<file path="src/rtl/sensor_pkg.sv">
// Shared types and widths for the two-channel beam-sensor conditioner.
package sensor_pkg;

   typedef enum logic {ST_STABLE, ST_CONFIRM} deb_state_t;

   localparam int SENSOR_W = 2;
   localparam int GLITCH_W = 8;

endpackage

</file>
<file path="src/rtl/debounce_chan.sv">
// One sensor channel: 2-flop synchroniser followed by a confirm-counter debounce FSM.
module debounce_chan
   import sensor_pkg::*;
#(
   parameter int DEBOUNCE_CYCLES = 16,
   parameter int CNT_W           = $clog2(DEBOUNCE_CYCLES)
) (
   input  logic clk,
   input  logic reset,
   input  logic raw,
   output logic btn,
   output logic btn_chg,
   output logic reject
);

   localparam logic [CNT_W-1:0] CNT_LAST = CNT_W'(DEBOUNCE_CYCLES - 1);
   localparam logic [CNT_W-1:0] CNT_ONE  = CNT_W'(1);

   logic             sync1;
   logic             sync2;
   deb_state_t       state;
   deb_state_t       state_nxt;
   logic [CNT_W-1:0] cnt;
   logic [CNT_W-1:0] cnt_nxt;
   logic             btn_nxt;
   logic             chg_nxt;

   // Synchroniser and FSM registers share the asynchronous clear
   always_ff @(posedge clk or negedge reset) begin
      if (!reset) begin
         sync1   <= 1'b0;
         sync2   <= 1'b0;
         state   <= ST_STABLE;
         cnt     <= '0;
         btn     <= 1'b0;
         btn_chg <= 1'b0;
      end else begin
         sync1   <= raw;
         sync2   <= sync1;
         state   <= state_nxt;
         cnt     <= cnt_nxt;
         btn     <= btn_nxt;
         btn_chg <= chg_nxt;
      end
   end

   // cnt counts consecutive mismatching cycles; the Dth one commits the new level
   always_comb begin
      state_nxt = state;
      cnt_nxt   = cnt;
      btn_nxt   = btn;
      chg_nxt   = 1'b0;
      reject    = 1'b0;
      case (state)
         ST_STABLE: begin
            if (sync2 != btn) begin
               state_nxt = ST_CONFIRM;
               cnt_nxt   = CNT_ONE;
            end else begin
               cnt_nxt = '0;
            end
         end
         ST_CONFIRM: begin
            if (sync2 == btn) begin
               state_nxt = ST_STABLE;
               cnt_nxt   = '0;
               reject    = 1'b1;
            end else if (cnt == CNT_LAST) begin
               state_nxt = ST_STABLE;
               cnt_nxt   = '0;
               btn_nxt   = sync2;
               chg_nxt   = 1'b1;
            end else begin
               cnt_nxt = cnt + CNT_ONE;
            end
         end
         default: begin
            state_nxt = ST_STABLE;
            cnt_nxt   = '0;
         end
      endcase
   end

endmodule

</file>
<file path="src/rtl/sensor_debounce.sv">
// Two-channel sensor input conditioner with a saturating count of rejected glitches.
module sensor_debounce
   import sensor_pkg::*;
#(
   parameter int DEBOUNCE_CYCLES = 16,
   parameter int CNT_W           = $clog2(DEBOUNCE_CYCLES)
) (
   input  logic                clk,
   input  logic                reset,
   input  logic [SENSOR_W-1:0] raw_btn,
   output logic [SENSOR_W-1:0] btn,
   output logic [SENSOR_W-1:0] btn_chg,
   output logic [GLITCH_W-1:0] glitch_count
);

   logic [SENSOR_W-1:0] reject;
   logic [1:0]          rej_sum;

   function automatic logic [GLITCH_W-1:0] sat_add(input logic [GLITCH_W-1:0] acc,
                                                   input logic [1:0]          inc);
      logic [GLITCH_W:0] sum;
      sum = {1'b0, acc} + {{(GLITCH_W-1){1'b0}}, inc};
      return sum[GLITCH_W] ? {GLITCH_W{1'b1}} : sum[GLITCH_W-1:0];
   endfunction

   for (genvar i = 0; i < SENSOR_W; i++) begin : g_chan
      debounce_chan #(
         .DEBOUNCE_CYCLES (DEBOUNCE_CYCLES),
         .CNT_W           (CNT_W)
      ) u_chan (
         .clk     (clk),
         .reset   (reset),
         .raw     (raw_btn[i]),
         .btn     (btn[i]),
         .btn_chg (btn_chg[i]),
         .reject  (reject[i])
      );
   end

   // Both channels may reject on the same cycle, so add 0..2 per edge
   assign rej_sum = {1'b0, reject[0]} + {1'b0, reject[1]};

   always_ff @(posedge clk or negedge reset) begin
      if (!reset) begin
         glitch_count <= '0;
      end else begin
         glitch_count <= sat_add(glitch_count, rej_sum);
      end
   end

endmodule

</file>
<file path="config.mk">
export PLATFORM = asap7
export DESIGN_NAME = sensor_debounce
export DESIGN_NICKNAME = d
export VERILOG_FILES = /design/src/rtl/sensor_pkg.sv /design/src/rtl/debounce_chan.sv /design/src/rtl/sensor_debounce.sv
export SDC_FILE = /design/constraint.sdc
export NUM_CORES = 1
export LEC_CHECK = 0
export ABC_AREA = 1
export BUFFER_PORTS_ARGS = -buffer_cell BUFx2_ASAP7_75t_R
export CORE_MARGIN = 1.5
export CORE_UTILIZATION = 32
export CORNER = BC
export DETAILED_ROUTE_END_ITERATION = 10
export PLACE_DENSITY = 0.57
export RECOVER_POWER = 50
export SYNTH_ARGS = -nofsm -noshare
export SYNTH_HDL_FRONTEND = slang
export SYNTH_SLANG_ARGS = --single-unit
</file>
<file path="constraint.sdc">
# times in ps, capacitances in fF
create_clock -name clk -period 255 [get_ports clk]
set_clock_uncertainty 10 [all_clocks]
set_input_delay 63.75 -clock clk [delete_from_list [all_inputs] [get_ports clk]]
set_output_delay 63.75 -clock clk [all_outputs]
set_load 1 [all_outputs]
</file>
# Yosys cells after proc, flatten, opt, wreduce, memory -nomap -nowiden
# Index checks and enable logic that the tools add are counted.
dict set report word_totals {
  mem_count 0
  reg_bits 26
  word_cells 56
  rom_bits 0
  ram_bits 0
  in_bits 4
  latchBits 0
}
dict set report op_classes {
  n_mux 27
  n_div 0
  order_cmp 0
  eq_ne 6
  bitwise_logic 4
  add_sub_neg 4
  reduce_logical 2
  shifts 0
  mul 0
}
# cell n
set op_table {}
lappend op_table {{1-bit 2-to-1 mux} 18}
lappend op_table {{4-bit 2-to-1 mux} 4}
lappend op_table {{4-bit case mux with 2 select lines} 2}
lappend op_table {{8-bit by 2-bit adder with 9-bit output} 1}
lappend op_table {{4-bit by 1-bit adder with 4-bit output, second input constant} 2}
lappend op_table {{4-bit == test, second input constant} 2}
lappend op_table {{8-bit 2-to-1 mux} 1}
lappend op_table {{3-bit AND reduction} 2}
lappend op_table {{1-bit inverter} 4}
lappend op_table {{1-bit case mux with 2 select lines} 2}
lappend op_table {{1-bit by 1-bit adder with 2-bit output} 1}
lappend op_table {{1-bit == test} 2}
lappend op_table {{1-bit != test} 2}

# Depth between registers and ports, before layout
# Gate-level depths: netlist (run 1).
dict set report depth {
  ltp_word 6
  mapped_depth 9
  depth_no_buf 9
}

# Modules after synthesis
# A second synthesis (run 1) with hierarchy kept.
dict set report unflattened {
  hier_cells 125
  area_unflattened_um2 18.939
}
# module cells_each area_per_inst_um2 instances
set by_module_without_submodules {}
lappend by_module_without_submodules {debounce_chan 37 5.934 2}
lappend by_module_without_submodules {sensor_debounce 51 7.071 1}

# Worst setup path after synthesis (run 1)
# OpenSTA, ideal clock, no wires.
dict set report synth_timing {
  path_kind {reg-to-reg}
  startpoint {register g_chan[0].u_chan.sync2}
  endpoint {register glitch_count[5]}
  path_buffers 0
  synth_period_minus_slack_ps 221.3
  path_stages_with_launch 10
  t_arrival_ps 196.3
  slack_ps 33.7
  path_cell_list {DFFASRHQNx1 > XNOR2x2 > AND2x2 > FAx1 > NOR2x2 > NAND2x2 > INVx5 > NAND2x2 > NOR2x1 > NOR2x2}
}
dict set report synth_via {
  elab_chain_cells 6
}
# element line_no
set synth_rtl {}
lappend synth_rtl {{from (decl)} debounce_chan.sv:20} ;# logic sync2;
lappend synth_rtl {{from (signal assigned)} debounce_chan.sv:39} ;# sync2 <= sync1;
lappend synth_rtl {{1-bit == test} debounce_chan.sv:64} ;# if (sync2 == btn) begin
lappend synth_rtl {{1-bit 2-to-1 mux} debounce_chan.sv:64}
lappend synth_rtl {{1-bit 2-to-1 mux} debounce_chan.sv:54} ;# case (state)
lappend synth_rtl {{1-bit by 1-bit adder with 2-bit output} sensor_debounce.sv:41} ;# assign rej_sum = {1'b0, reject[0]} + {1'b0, reject[1]};
lappend synth_rtl {{8-bit by 2-bit adder with 9-bit output} sensor_debounce.sv:22} ;# sum = {1'b0, acc} + {{(GLITCH_W-1){1'b0}}, inc};
lappend synth_rtl {{8-bit 2-to-1 mux} sensor_debounce.sv:23} ;# return sum[GLITCH_W] ? {GLITCH_W{1'b1}} : sum[GLITCH_W-1:0];
lappend synth_rtl {{to (signal assigned)} sensor_debounce.sv:47} ;# glitch_count <= sat_add(glitch_count, rej_sum);
lappend synth_rtl {{to (decl)} sensor_debounce.sv:13} ;# output logic [GLITCH_W-1:0] glitch_count
# No other way between the ends.
# A chain may end at the register's enable or synchronous reset.

# Final worst setup path (run 1)
# Same ends and word-level chain as after synthesis.

==> qor.json, run 1 <==
{
  "synthesis.area_per_instance": {"value": 0.152, "unit": "um2"},
  "diodes": {"value": 0},
  "clockBufferDepth": {"value": 2},
  "grtUsageTotal": {"value": 3.14, "unit": "%"},
  "top_level_ports": {"value": 16},
  "m3_wirelength": {"value": 134, "unit": "um"},
  "path_cells": {"value": "XNOR2x2 -> AND2x2 -> FAx1 -> NOR2x2 -> NAND2x2 -> INVx5 -> NAND2x2 -> NOR2x1 -> NOR2x2"},
  "avgRoutedWirePerCell": {"value": 1.24, "unit": "um"},
  "synth.lib_cells_used.distinct": {"value": 21},
  "compound_cell_area_share_of_the_yosys_netlist": {"value": 7.25, "unit": "%"},
  "layout_min_cycle_time": {"value": 233, "unit": "ps"},
  "cts_tree": {"value": "built"},
  "worst_setup_path_end_kind": {"value": "flop"},
  "clock_tree.htree_level_count": {"value": 1},
  "m2_length": {"value": 107, "unit": "um"},
  "io_buffer_count": {"value": 15},
  "syn-cell-area": {"value": 18.5, "unit": "um2"},
  "timing.critical_path.arrival": {"value": 247, "unit": "ps"},
  "critical-path-slowest-cell": {"value": "DFFASRHQNx1_ASAP7_75t_R"},
  "worst-setup-path-type": {"value": "flop to flop"},
  "r2r_slack": {"value": 22, "unit": "ps"},
  "initialDrtViolationCount": {"value": 11},
  "floorplan.initialDensity": {"value": 33.6, "unit": "%"},
  "dr_wl_m4": {"value": 22, "unit": "um"},
  "grt_max_degree": {"value": 27},
  "routed_wirelength": {"value": 270, "unit": "um"},
  "via_count": {"value": 1065},
  "clkSinkCount": {"value": 26},
  "hold_path.class": {"value": "input pin to flop"},
  "critical_path_buf_inv_count": {"value": 1},
  "timing.slew.headroom": {"value": 73.3, "unit": "%"},
  "grt_pass1_wl": {"value": 456, "unit": "um"},
  "fin_worst_hold_slack": {"value": 12.4, "unit": "ps"},
  "worstPathRequired": {"value": 269, "unit": "ps"},
  "post_cts_hold_buffer_count": {"value": 0},
  "core-area": {"value": 55.1, "unit": "um2"},
  "synth_seq_cells": {"value": 26},
  "crit_path_max_fanout": {"value": 4},
  "worst_hold_startpoint": {"value": "raw_btn[1]"},
  "clkSlewWorstSetupHoldPaths": {"value": 30, "unit": "ps"},
  "period_share": {"value": 91.4, "unit": "%"},
  "start_kind": {"value": "flop"},
  "post_drt_via_cell_ratio": {"value": 4.91},
  "cts-buffers-inserted": {"value": 3},
  "stdcell_area": {"value": 22.4, "unit": "um2"},
  "crit_family": {"value": "simple AND/OR/NAND/NOR gates"},
  "cp-startpoint": {"value": "g_chan[0].u_chan.sync2$_DFF_PN0_"},
  "overflow": {"value": 0},
  "max_cap_viol_count": {"value": 0},
  "rsz0062_at_grt": {"value": "no"},
  "post_synth_inst_count": {"value": 122},
  "drt_pre_antenna_iters": {"value": 4},
  "drc": {"value": 0},
  "place.detailed.instances": {"value": 214},
  "die-area": {"value": 112, "unit": "um2"},
  "maxSlewViolCount": {"value": 0},
  "combinational_family_with_the_most_area_after_synthesis": {"value": "simple AND/OR/NAND/NOR gates"},
  "synth_sequential_area_ratio": {"value": 53.3, "unit": "%"},
  "post-cts-setup-buffers": {"value": 0},
  "power_density": {"value": 16800, "unit": "mW/mm2"},
  "synth.yosys.warnings": {"value": 1},
  "chipWidth": {"value": 10.6, "unit": "um"},
  "vias_in_the_first_global_route": {"value": 1033},
  "postPlaceCellArea": {"value": 22.1, "unit": "um2"},
  "yosys.area_share.simple": {"value": 28.1, "unit": "%"},
  "place.gp.congestion": {"value": 0.537},
  "timing.final.hold_violations": {"value": 0},
  "clock_tree.root_cell": {"value": "BUFx2_ASAP7_75t_R"},
  "drive_gt1_share": {"value": 24.5, "unit": "%"},
  "clk_latency": {"value": 36, "unit": "ps"},
  "max_slew.worst_pin.slew": {"value": 85.4, "unit": "ps"},
  "slowest_stage_delay_cp": {"value": 48, "unit": "ps"},
  "final-instance-count-excl-fill": {"value": 217},
  "fin_setup_tns": {"value": 0, "unit": "ps"},
  "dp_hpwl": {"value": 216, "unit": "um"},
  "p_leak": {"value": 9.16, "unit": "nW"},
  "setup_violations": {"value": 0},
  "status": {"value": "finished, final reports clean"},
  "vdd.ir_drop.worst": {"value": 0.00287, "unit": "V"},
  "fin_total_pwr": {"value": 0.375, "unit": "mW"},
  "dieHeight": {"value": 10.6, "unit": "um"},
  "finish.net_count": {"value": 170},
  "timing.rr.start": {"value": "g_chan[0].u_chan.sync2$_DFF_PN0_"},
  "clock.fmax": {"value": 4290, "unit": "MHz"},
  "synth_xor_area_share": {"value": 1.73, "unit": "%"},
  "antenna_left": {"value": 0},
  "adder_cell_share_of_the_synthesized_area": {"value": 1.10, "unit": "%"},
  "syn2layout_area_growth": {"value": 20.9, "unit": "%"},
  "cts_resized": {"value": 0},
  "placement_rows": {"value": 27}
}
-- sequential cells by signal (all words and copies together), names as in the netlist --
register and flops:
g_chan.u_chan.cnt 8, glitch_count 8, g_chan.u_chan.sync2 2, g_chan.u_chan.sync1 2
g_chan.u_chan.btn 2, g_chan.u_chan.state 2, g_chan.u_chan.btn_chg 2
-- placed cells by master, fill, tap and decap left out, types with 3 or more instances in the layout --
| cell type | count |
|---|---|
| DFFASRHQNx1_ASAP7_75t_R | 26 |
| BUFx2_ASAP7_75t_R | 18 |
| TIEHIx1_ASAP7_75t_R | 26 |
| AND3x1_ASAP7_75t_R | 6 |
| NOR3x1_ASAP7_75t_R | 3 |
| AND2x2_ASAP7_75t_R | 6 |
| NOR2x1_ASAP7_75t_R | 13 |
| AOI21x1_ASAP7_75t_R | 3 |
| OAI21x1_ASAP7_75t_R | 5 |
| OA21x2_ASAP7_75t_R | 4 |
| NAND3x1_ASAP7_75t_R | 3 |
| INVx1_ASAP7_75t_R | 25 |
| NAND2x1_ASAP7_75t_R | 12 |
-- metrics by stage --
step / util [%] / setup slack (ps)
after floorplan: - / 33.7
after global placement: 40.2 / 28.7
after detailed placement: 40.2 / 24.8
after CTS: 40.6 / 20.1
after global routing: 40.6 / 12.0
final: 40.6 / 22.0
-- final cells by class --
| type | count | area, um2 |
|---|---|---|
| multi-input combinational | 64 | 7.06 |
| tap | 54 | 1.57 |
| timing repair buffer | 17 | 1.27 |
| sequential | 26 | 9.86 |
| tie | 26 | 1.14 |
| inverter | 27 | 1.25 |
| clock buffer | 3 | 0.219 |
| fill | 285 | 32.7 |
-- kinds of logic after synthesis --
group | Yosys count
compound gates | 12
simple gates | 49
xor+xnor | 2
flops | 26
buf+inv | 31
fa+ha+maj | 1
other cells | 1
-- worst paths after layout --
kind                       cells past startpoint                                  to
hold reg to reg                                1    g_chan[1].u_chan.sync2$_DFF_PN0_
min in group asynchronous                      1           glitch_count[4]$_DFF_PN0_
max in group asynchronous                      1  g_chan[1].u_chan.btn_chg$_DFF_PN0_
setup reg to reg                               9           glitch_count[5]$_DFF_PN0_
setup / recovery                               9           glitch_count[5]$_DFF_PN0_
hold / removal                                 1    g_chan[1].u_chan.sync1$_DFF_PN0_
-- synthesized netlist by cell type --
| cell type | number | share of area, % |
|---|---|---|
| NOR2x1_ASAP7_75t_R | 13 | 6.1 |
| BUFx2_ASAP7_75t_R | 4 | 1.6 |
| NAND3x1_ASAP7_75t_R | 3 | 2.6 |
| OA21x2_ASAP7_75t_R | 4 | 2.2 |
| INVx1_ASAP7_75t_R | 25 | 5.9 |
| NAND3x2_ASAP7_75t_R | 1 | 1.6 |
| NOR2x2_ASAP7_75t_R | 2 | 1.6 |
| AND3x1_ASAP7_75t_R | 6 | 2.8 |
| TIEHIx1_ASAP7_75t_R | 1 | 0.24 |
| XNOR2x2_ASAP7_75t_R | 2 | 1.7 |
| AOI21x1_ASAP7_75t_R | 3 | 1.9 |
| FAx1_ASAP7_75t_R | 1 | 1.1 |
| AND2x2_ASAP7_75t_R | 6 | 2.8 |
| INVx5_ASAP7_75t_R | 1 | 0.55 |
| NOR3x1_ASAP7_75t_R | 3 | 2.6 |
| INVx2_ASAP7_75t_R | 1 | 0.32 |
| NAND2x1_ASAP7_75t_R | 12 | 5.7 |
| AND4x2_ASAP7_75t_R | 1 | 0.63 |
| NAND2x2_ASAP7_75t_R | 2 | 1.6 |
| OAI21x1_ASAP7_75t_R | 5 | 3.2 |
| DFFASRHQNx1_ASAP7_75t_R | 26 | 53 |
-- power by group --
group          internal [mW]  leakage, nW  switching, mW
clock network         0.0162        0.130         0.0434
registers              0.150         2.88         0.0236
logic                 0.0581         6.15         0.0840
total                  0.224         9.16          0.151
-- metal layers --
layer / vias up / track usage (%) / share of wire (%)
M5: 0 / 0.783 / 1.9
M3: 44 / 6.41 / 50
M2: 599 / 6.39 / 40
M7: - / 0 / 0
M1: 414 / - / -
M6: 0 / 0 / 0
M4: 8 / 1.69 / 8.1
Note: power is estimated with default switching activity, not from simulation.
==> run 2: changes to the inputs <==
--- a/config.mk
+++ b/config.mk
@@ -11,6 +11,7 @@
 export CORE_UTILIZATION = 32
 export CORNER = BC
 export DETAILED_ROUTE_END_ITERATION = 10
+export GPL_TIMING_DRIVEN = 0
 export PLACE_DENSITY = 0.57
 export RECOVER_POWER = 50
 export SYNTH_ARGS = -nofsm -noshare
==> qor.json, run 2 (synthesized netlist as in run 1, its figures left out) <==
{
  "final_core_utilization": {"value": 40.8, "unit": "%", "change": "+0.21 points"},
  "grt.m3_usage": {"value": 6.39, "unit": "%", "change": "-0.028 points"},
  "place.gp.congestion": {"value": 0.531, "change": "-0.99%"},
  "cts_tree": {"value": "built"},
  "setup_violations": {"value": 0, "change": "unchanged"},
  "drc": {"value": 0, "change": "unchanged"},
  "post-cts-setup-buffers": {"value": 0, "change": "unchanged"},
  "worstPathRequired": {"value": 269, "unit": "ps", "change": "about the same"},
  "status": {"value": "finished, final reports clean"},
  "max_cap_viol_count": {"value": 0, "change": "unchanged"},
  "vdd.ir_drop.worst": {"value": 0.00264, "unit": "V", "change": "-8.2%"},
  "via_count": {"value": 1069, "change": "+0.38%"},
  "gr_m4_demand_resource": {"value": 1.59, "unit": "%", "change": "-0.11 points"},
  "max_slew.worst_pin.slew": {"value": 83.5, "unit": "ps", "change": "-1.91 ps"},
  "drive_gt1_share": {"value": 25.5, "unit": "%", "change": "+0.91 points"},
  "overflow": {"value": 0, "change": "unchanged"},
  "fin_setup_tns": {"value": 0, "unit": "ps", "change": "unchanged"},
  "timing.critical_path.arrival": {"value": 249, "unit": "ps", "change": "+2 ps"},
  "grt_pass1_wl": {"value": 448, "unit": "um", "change": "-1.8%"},
  "diodes": {"value": 0, "change": "unchanged"},
  "routed_wirelength": {"value": 269, "unit": "um", "change": "-0.37%"},
  "most-common-layout-cells": {"value": "DFFASRHQNx1_ASAP7_75t_R, TIEHIx1_ASAP7_75t_R, INVx1_ASAP7_75t_R"},
  "top_level_ports": {"value": 16, "change": "unchanged"},
  "crit_path_max_fanout": {"value": 4, "change": "unchanged"},
  "drt_pre_antenna_iters": {"value": 2, "change": "-2"},
  "period_share": {"value": 92.4, "unit": "%", "change": "+1.0 points"},
  "floorplan.initialDensity": {"value": 33.6, "unit": "%", "change": "unchanged"},
  "clockBufferDepth": {"value": 2, "change": "unchanged"},
  "clock.fmax": {"value": 4240, "unit": "MHz", "change": "-1.1%"},
  "post_cts_hold_buffer_count": {"value": 0, "change": "unchanged"},
  "dieHeight": {"value": 10.6, "unit": "um", "change": "unchanged"},
  "clkSlewWorstSetupHoldPaths": {"value": 31, "unit": "ps", "change": "about the same"},
  "timing.slew.headroom": {"value": 73.9, "unit": "%", "change": "+0.60 points"},
  "grt_max_degree": {"value": 27, "change": "unchanged"},
  "hold_path.class": {"value": "input pin to flop"},
  "r2r_slack": {"value": 19, "unit": "ps", "change": "-3 ps"},
  "post_drt_via_cell_ratio": {"value": 4.88, "change": "-0.54%"},
  "avgRoutedWirePerCell": {"value": 1.23, "unit": "um", "change": "-1.3%"},
  "chipWidth": {"value": 10.6, "unit": "um", "change": "unchanged"},
  "clk_latency": {"value": 37, "unit": "ps", "change": "about the same"},
  "reg_top3": {"value": "g_chan.u_chan.cnt x8, glitch_count x8"},
  "initialDrtViolationCount": {"value": 12, "change": "+1"},
  "die-area": {"value": 112, "unit": "um2", "change": "unchanged"},
  "grtUsageTotal": {"value": 3.11, "unit": "%", "change": "-0.036 points"},
  "power_density": {"value": 16600, "unit": "mW/mm2", "change": "-0.82%"},
  "worst_setup_path_end_kind": {"value": "flop"},
  "core-area": {"value": 55.1, "unit": "um2", "change": "unchanged"},
  "syn2layout_area_growth": {"value": 21.5, "unit": "%"},
  "busiest_layer": {"value": "M3"},
  "rsz0062_at_grt": {"value": "no"},
  "timing.hold.worst_path_depth": {"value": 1, "change": "unchanged"},
  "io_buffer_count": {"value": 15, "change": "unchanged"},
  "clock_tree.htree_level_count": {"value": 1, "change": "unchanged"},
  "dp_hpwl": {"value": 210, "unit": "um", "change": "-2.8%"},
  "placement_rows": {"value": 27, "change": "unchanged"},
  "maxSlewViolCount": {"value": 0, "change": "unchanged"},
  "antenna_left": {"value": 0, "change": "unchanged"},
  "p_leak": {"value": 9.31, "unit": "nW", "change": "+1.6%"},
  "layout_min_cycle_time": {"value": 236, "unit": "ps", "change": "+2.59 ps"},
  "finish.net_count": {"value": 172, "change": "+1.2%"},
  "start_kind": {"value": "flop"},
  "worst-r2r-cell-count": {"value": 9, "change": "unchanged"},
  "cts-buffers-inserted": {"value": 3, "change": "unchanged"},
  "timing.final.hold_violations": {"value": 0, "change": "unchanged"},
  "clkSinkCount": {"value": 26, "change": "unchanged"},
  "grtUsagem2": {"value": 6.18, "unit": "%", "change": "-0.21 points"},
  "cts_resized": {"value": 0, "change": "unchanged"},
  "clock_tree.root_cell": {"value": "BUFx2_ASAP7_75t_R"},
  "worst-setup-path-type": {"value": "flop to flop"},
  "vias_in_the_first_global_route": {"value": 1046, "change": "+1.3%"}
}
-- run 2: worst paths after layout --
path                                                  start                            endpoint
hold reg to reg            g_chan[1].u_chan.sync1$_DFF_PN0_    g_chan[1].u_chan.sync2$_DFF_PN0_
max in group asynchronous                             reset  g_chan[1].u_chan.btn_chg$_DFF_PN0_
setup / recovery           g_chan[0].u_chan.btn$_DFFE_PN0P_           glitch_count[5]$_DFF_PN0_
hold / removal                                   raw_btn[0]    g_chan[0].u_chan.sync1$_DFF_PN0_
setup reg to reg           g_chan[0].u_chan.btn$_DFFE_PN0P_           glitch_count[5]$_DFF_PN0_
min in group asynchronous                             reset           glitch_count[3]$_DFF_PN0_
-- run 2: layout make-up --
cell class | count | area, um2
flip-flops and latches | 26 | 9.86
plain buffers | 4 | 0.292
inverters | 27 | 1.25
well taps | 54 | 1.57
tie cells | 26 | 1.14
fillers | 278 | 32.6
multi-input cells | 64 | 7.06
clock buffers | 3 | 0.219
repair buffers | 15 | 1.09
-- run 2: metal layers --
metal	routed length, um	vias to the layer above
M5	5	0
M6	0	0
M4	25	8
M2	100	600
M7	0	-
M3	138	43
M1	-	418
-- run 2: stage by stage --
step           std cells  worst slack, ps  total power, mW  cell area, um2  hold slack (ps)
2_1_floorplan        147             33.7            0.281            19.6             20.8
3_3_place_gp         216             26.0            0.317            22.3             21.0
3_5_place_dp         216             23.3            0.319            22.3             21.6
4_1_cts              219             18.3            0.379            22.5             11.9
5_1_grt              219             11.3            0.390            22.5             9.80
6_report             219             19.4            0.374            22.5             12.5
-- run 2: critical path, cell delays in order, from the launching register on --
cell,delay (ps)
DFFASRHQNx1_ASAP7_75t_R,49
XNOR2x2_ASAP7_75t_R,30
AND2x2_ASAP7_75t_R,18
FAx1_ASAP7_75t_R,28
NOR2x2_ASAP7_75t_R,21
NAND2x2_ASAP7_75t_R,18
INVx5_ASAP7_75t_R,11
NAND2x2_ASAP7_75t_R,12
NOR2x1_ASAP7_75t_R,14
NOR2x2_ASAP7_75t_R,8
-- run 2: where the power goes --
group	total (mW)	switching, mW	internal [mW]
clock	0.0604	0.0441	0.0162
combinational	0.140	0.0822	0.0573
sequential	0.174	0.0242	0.150
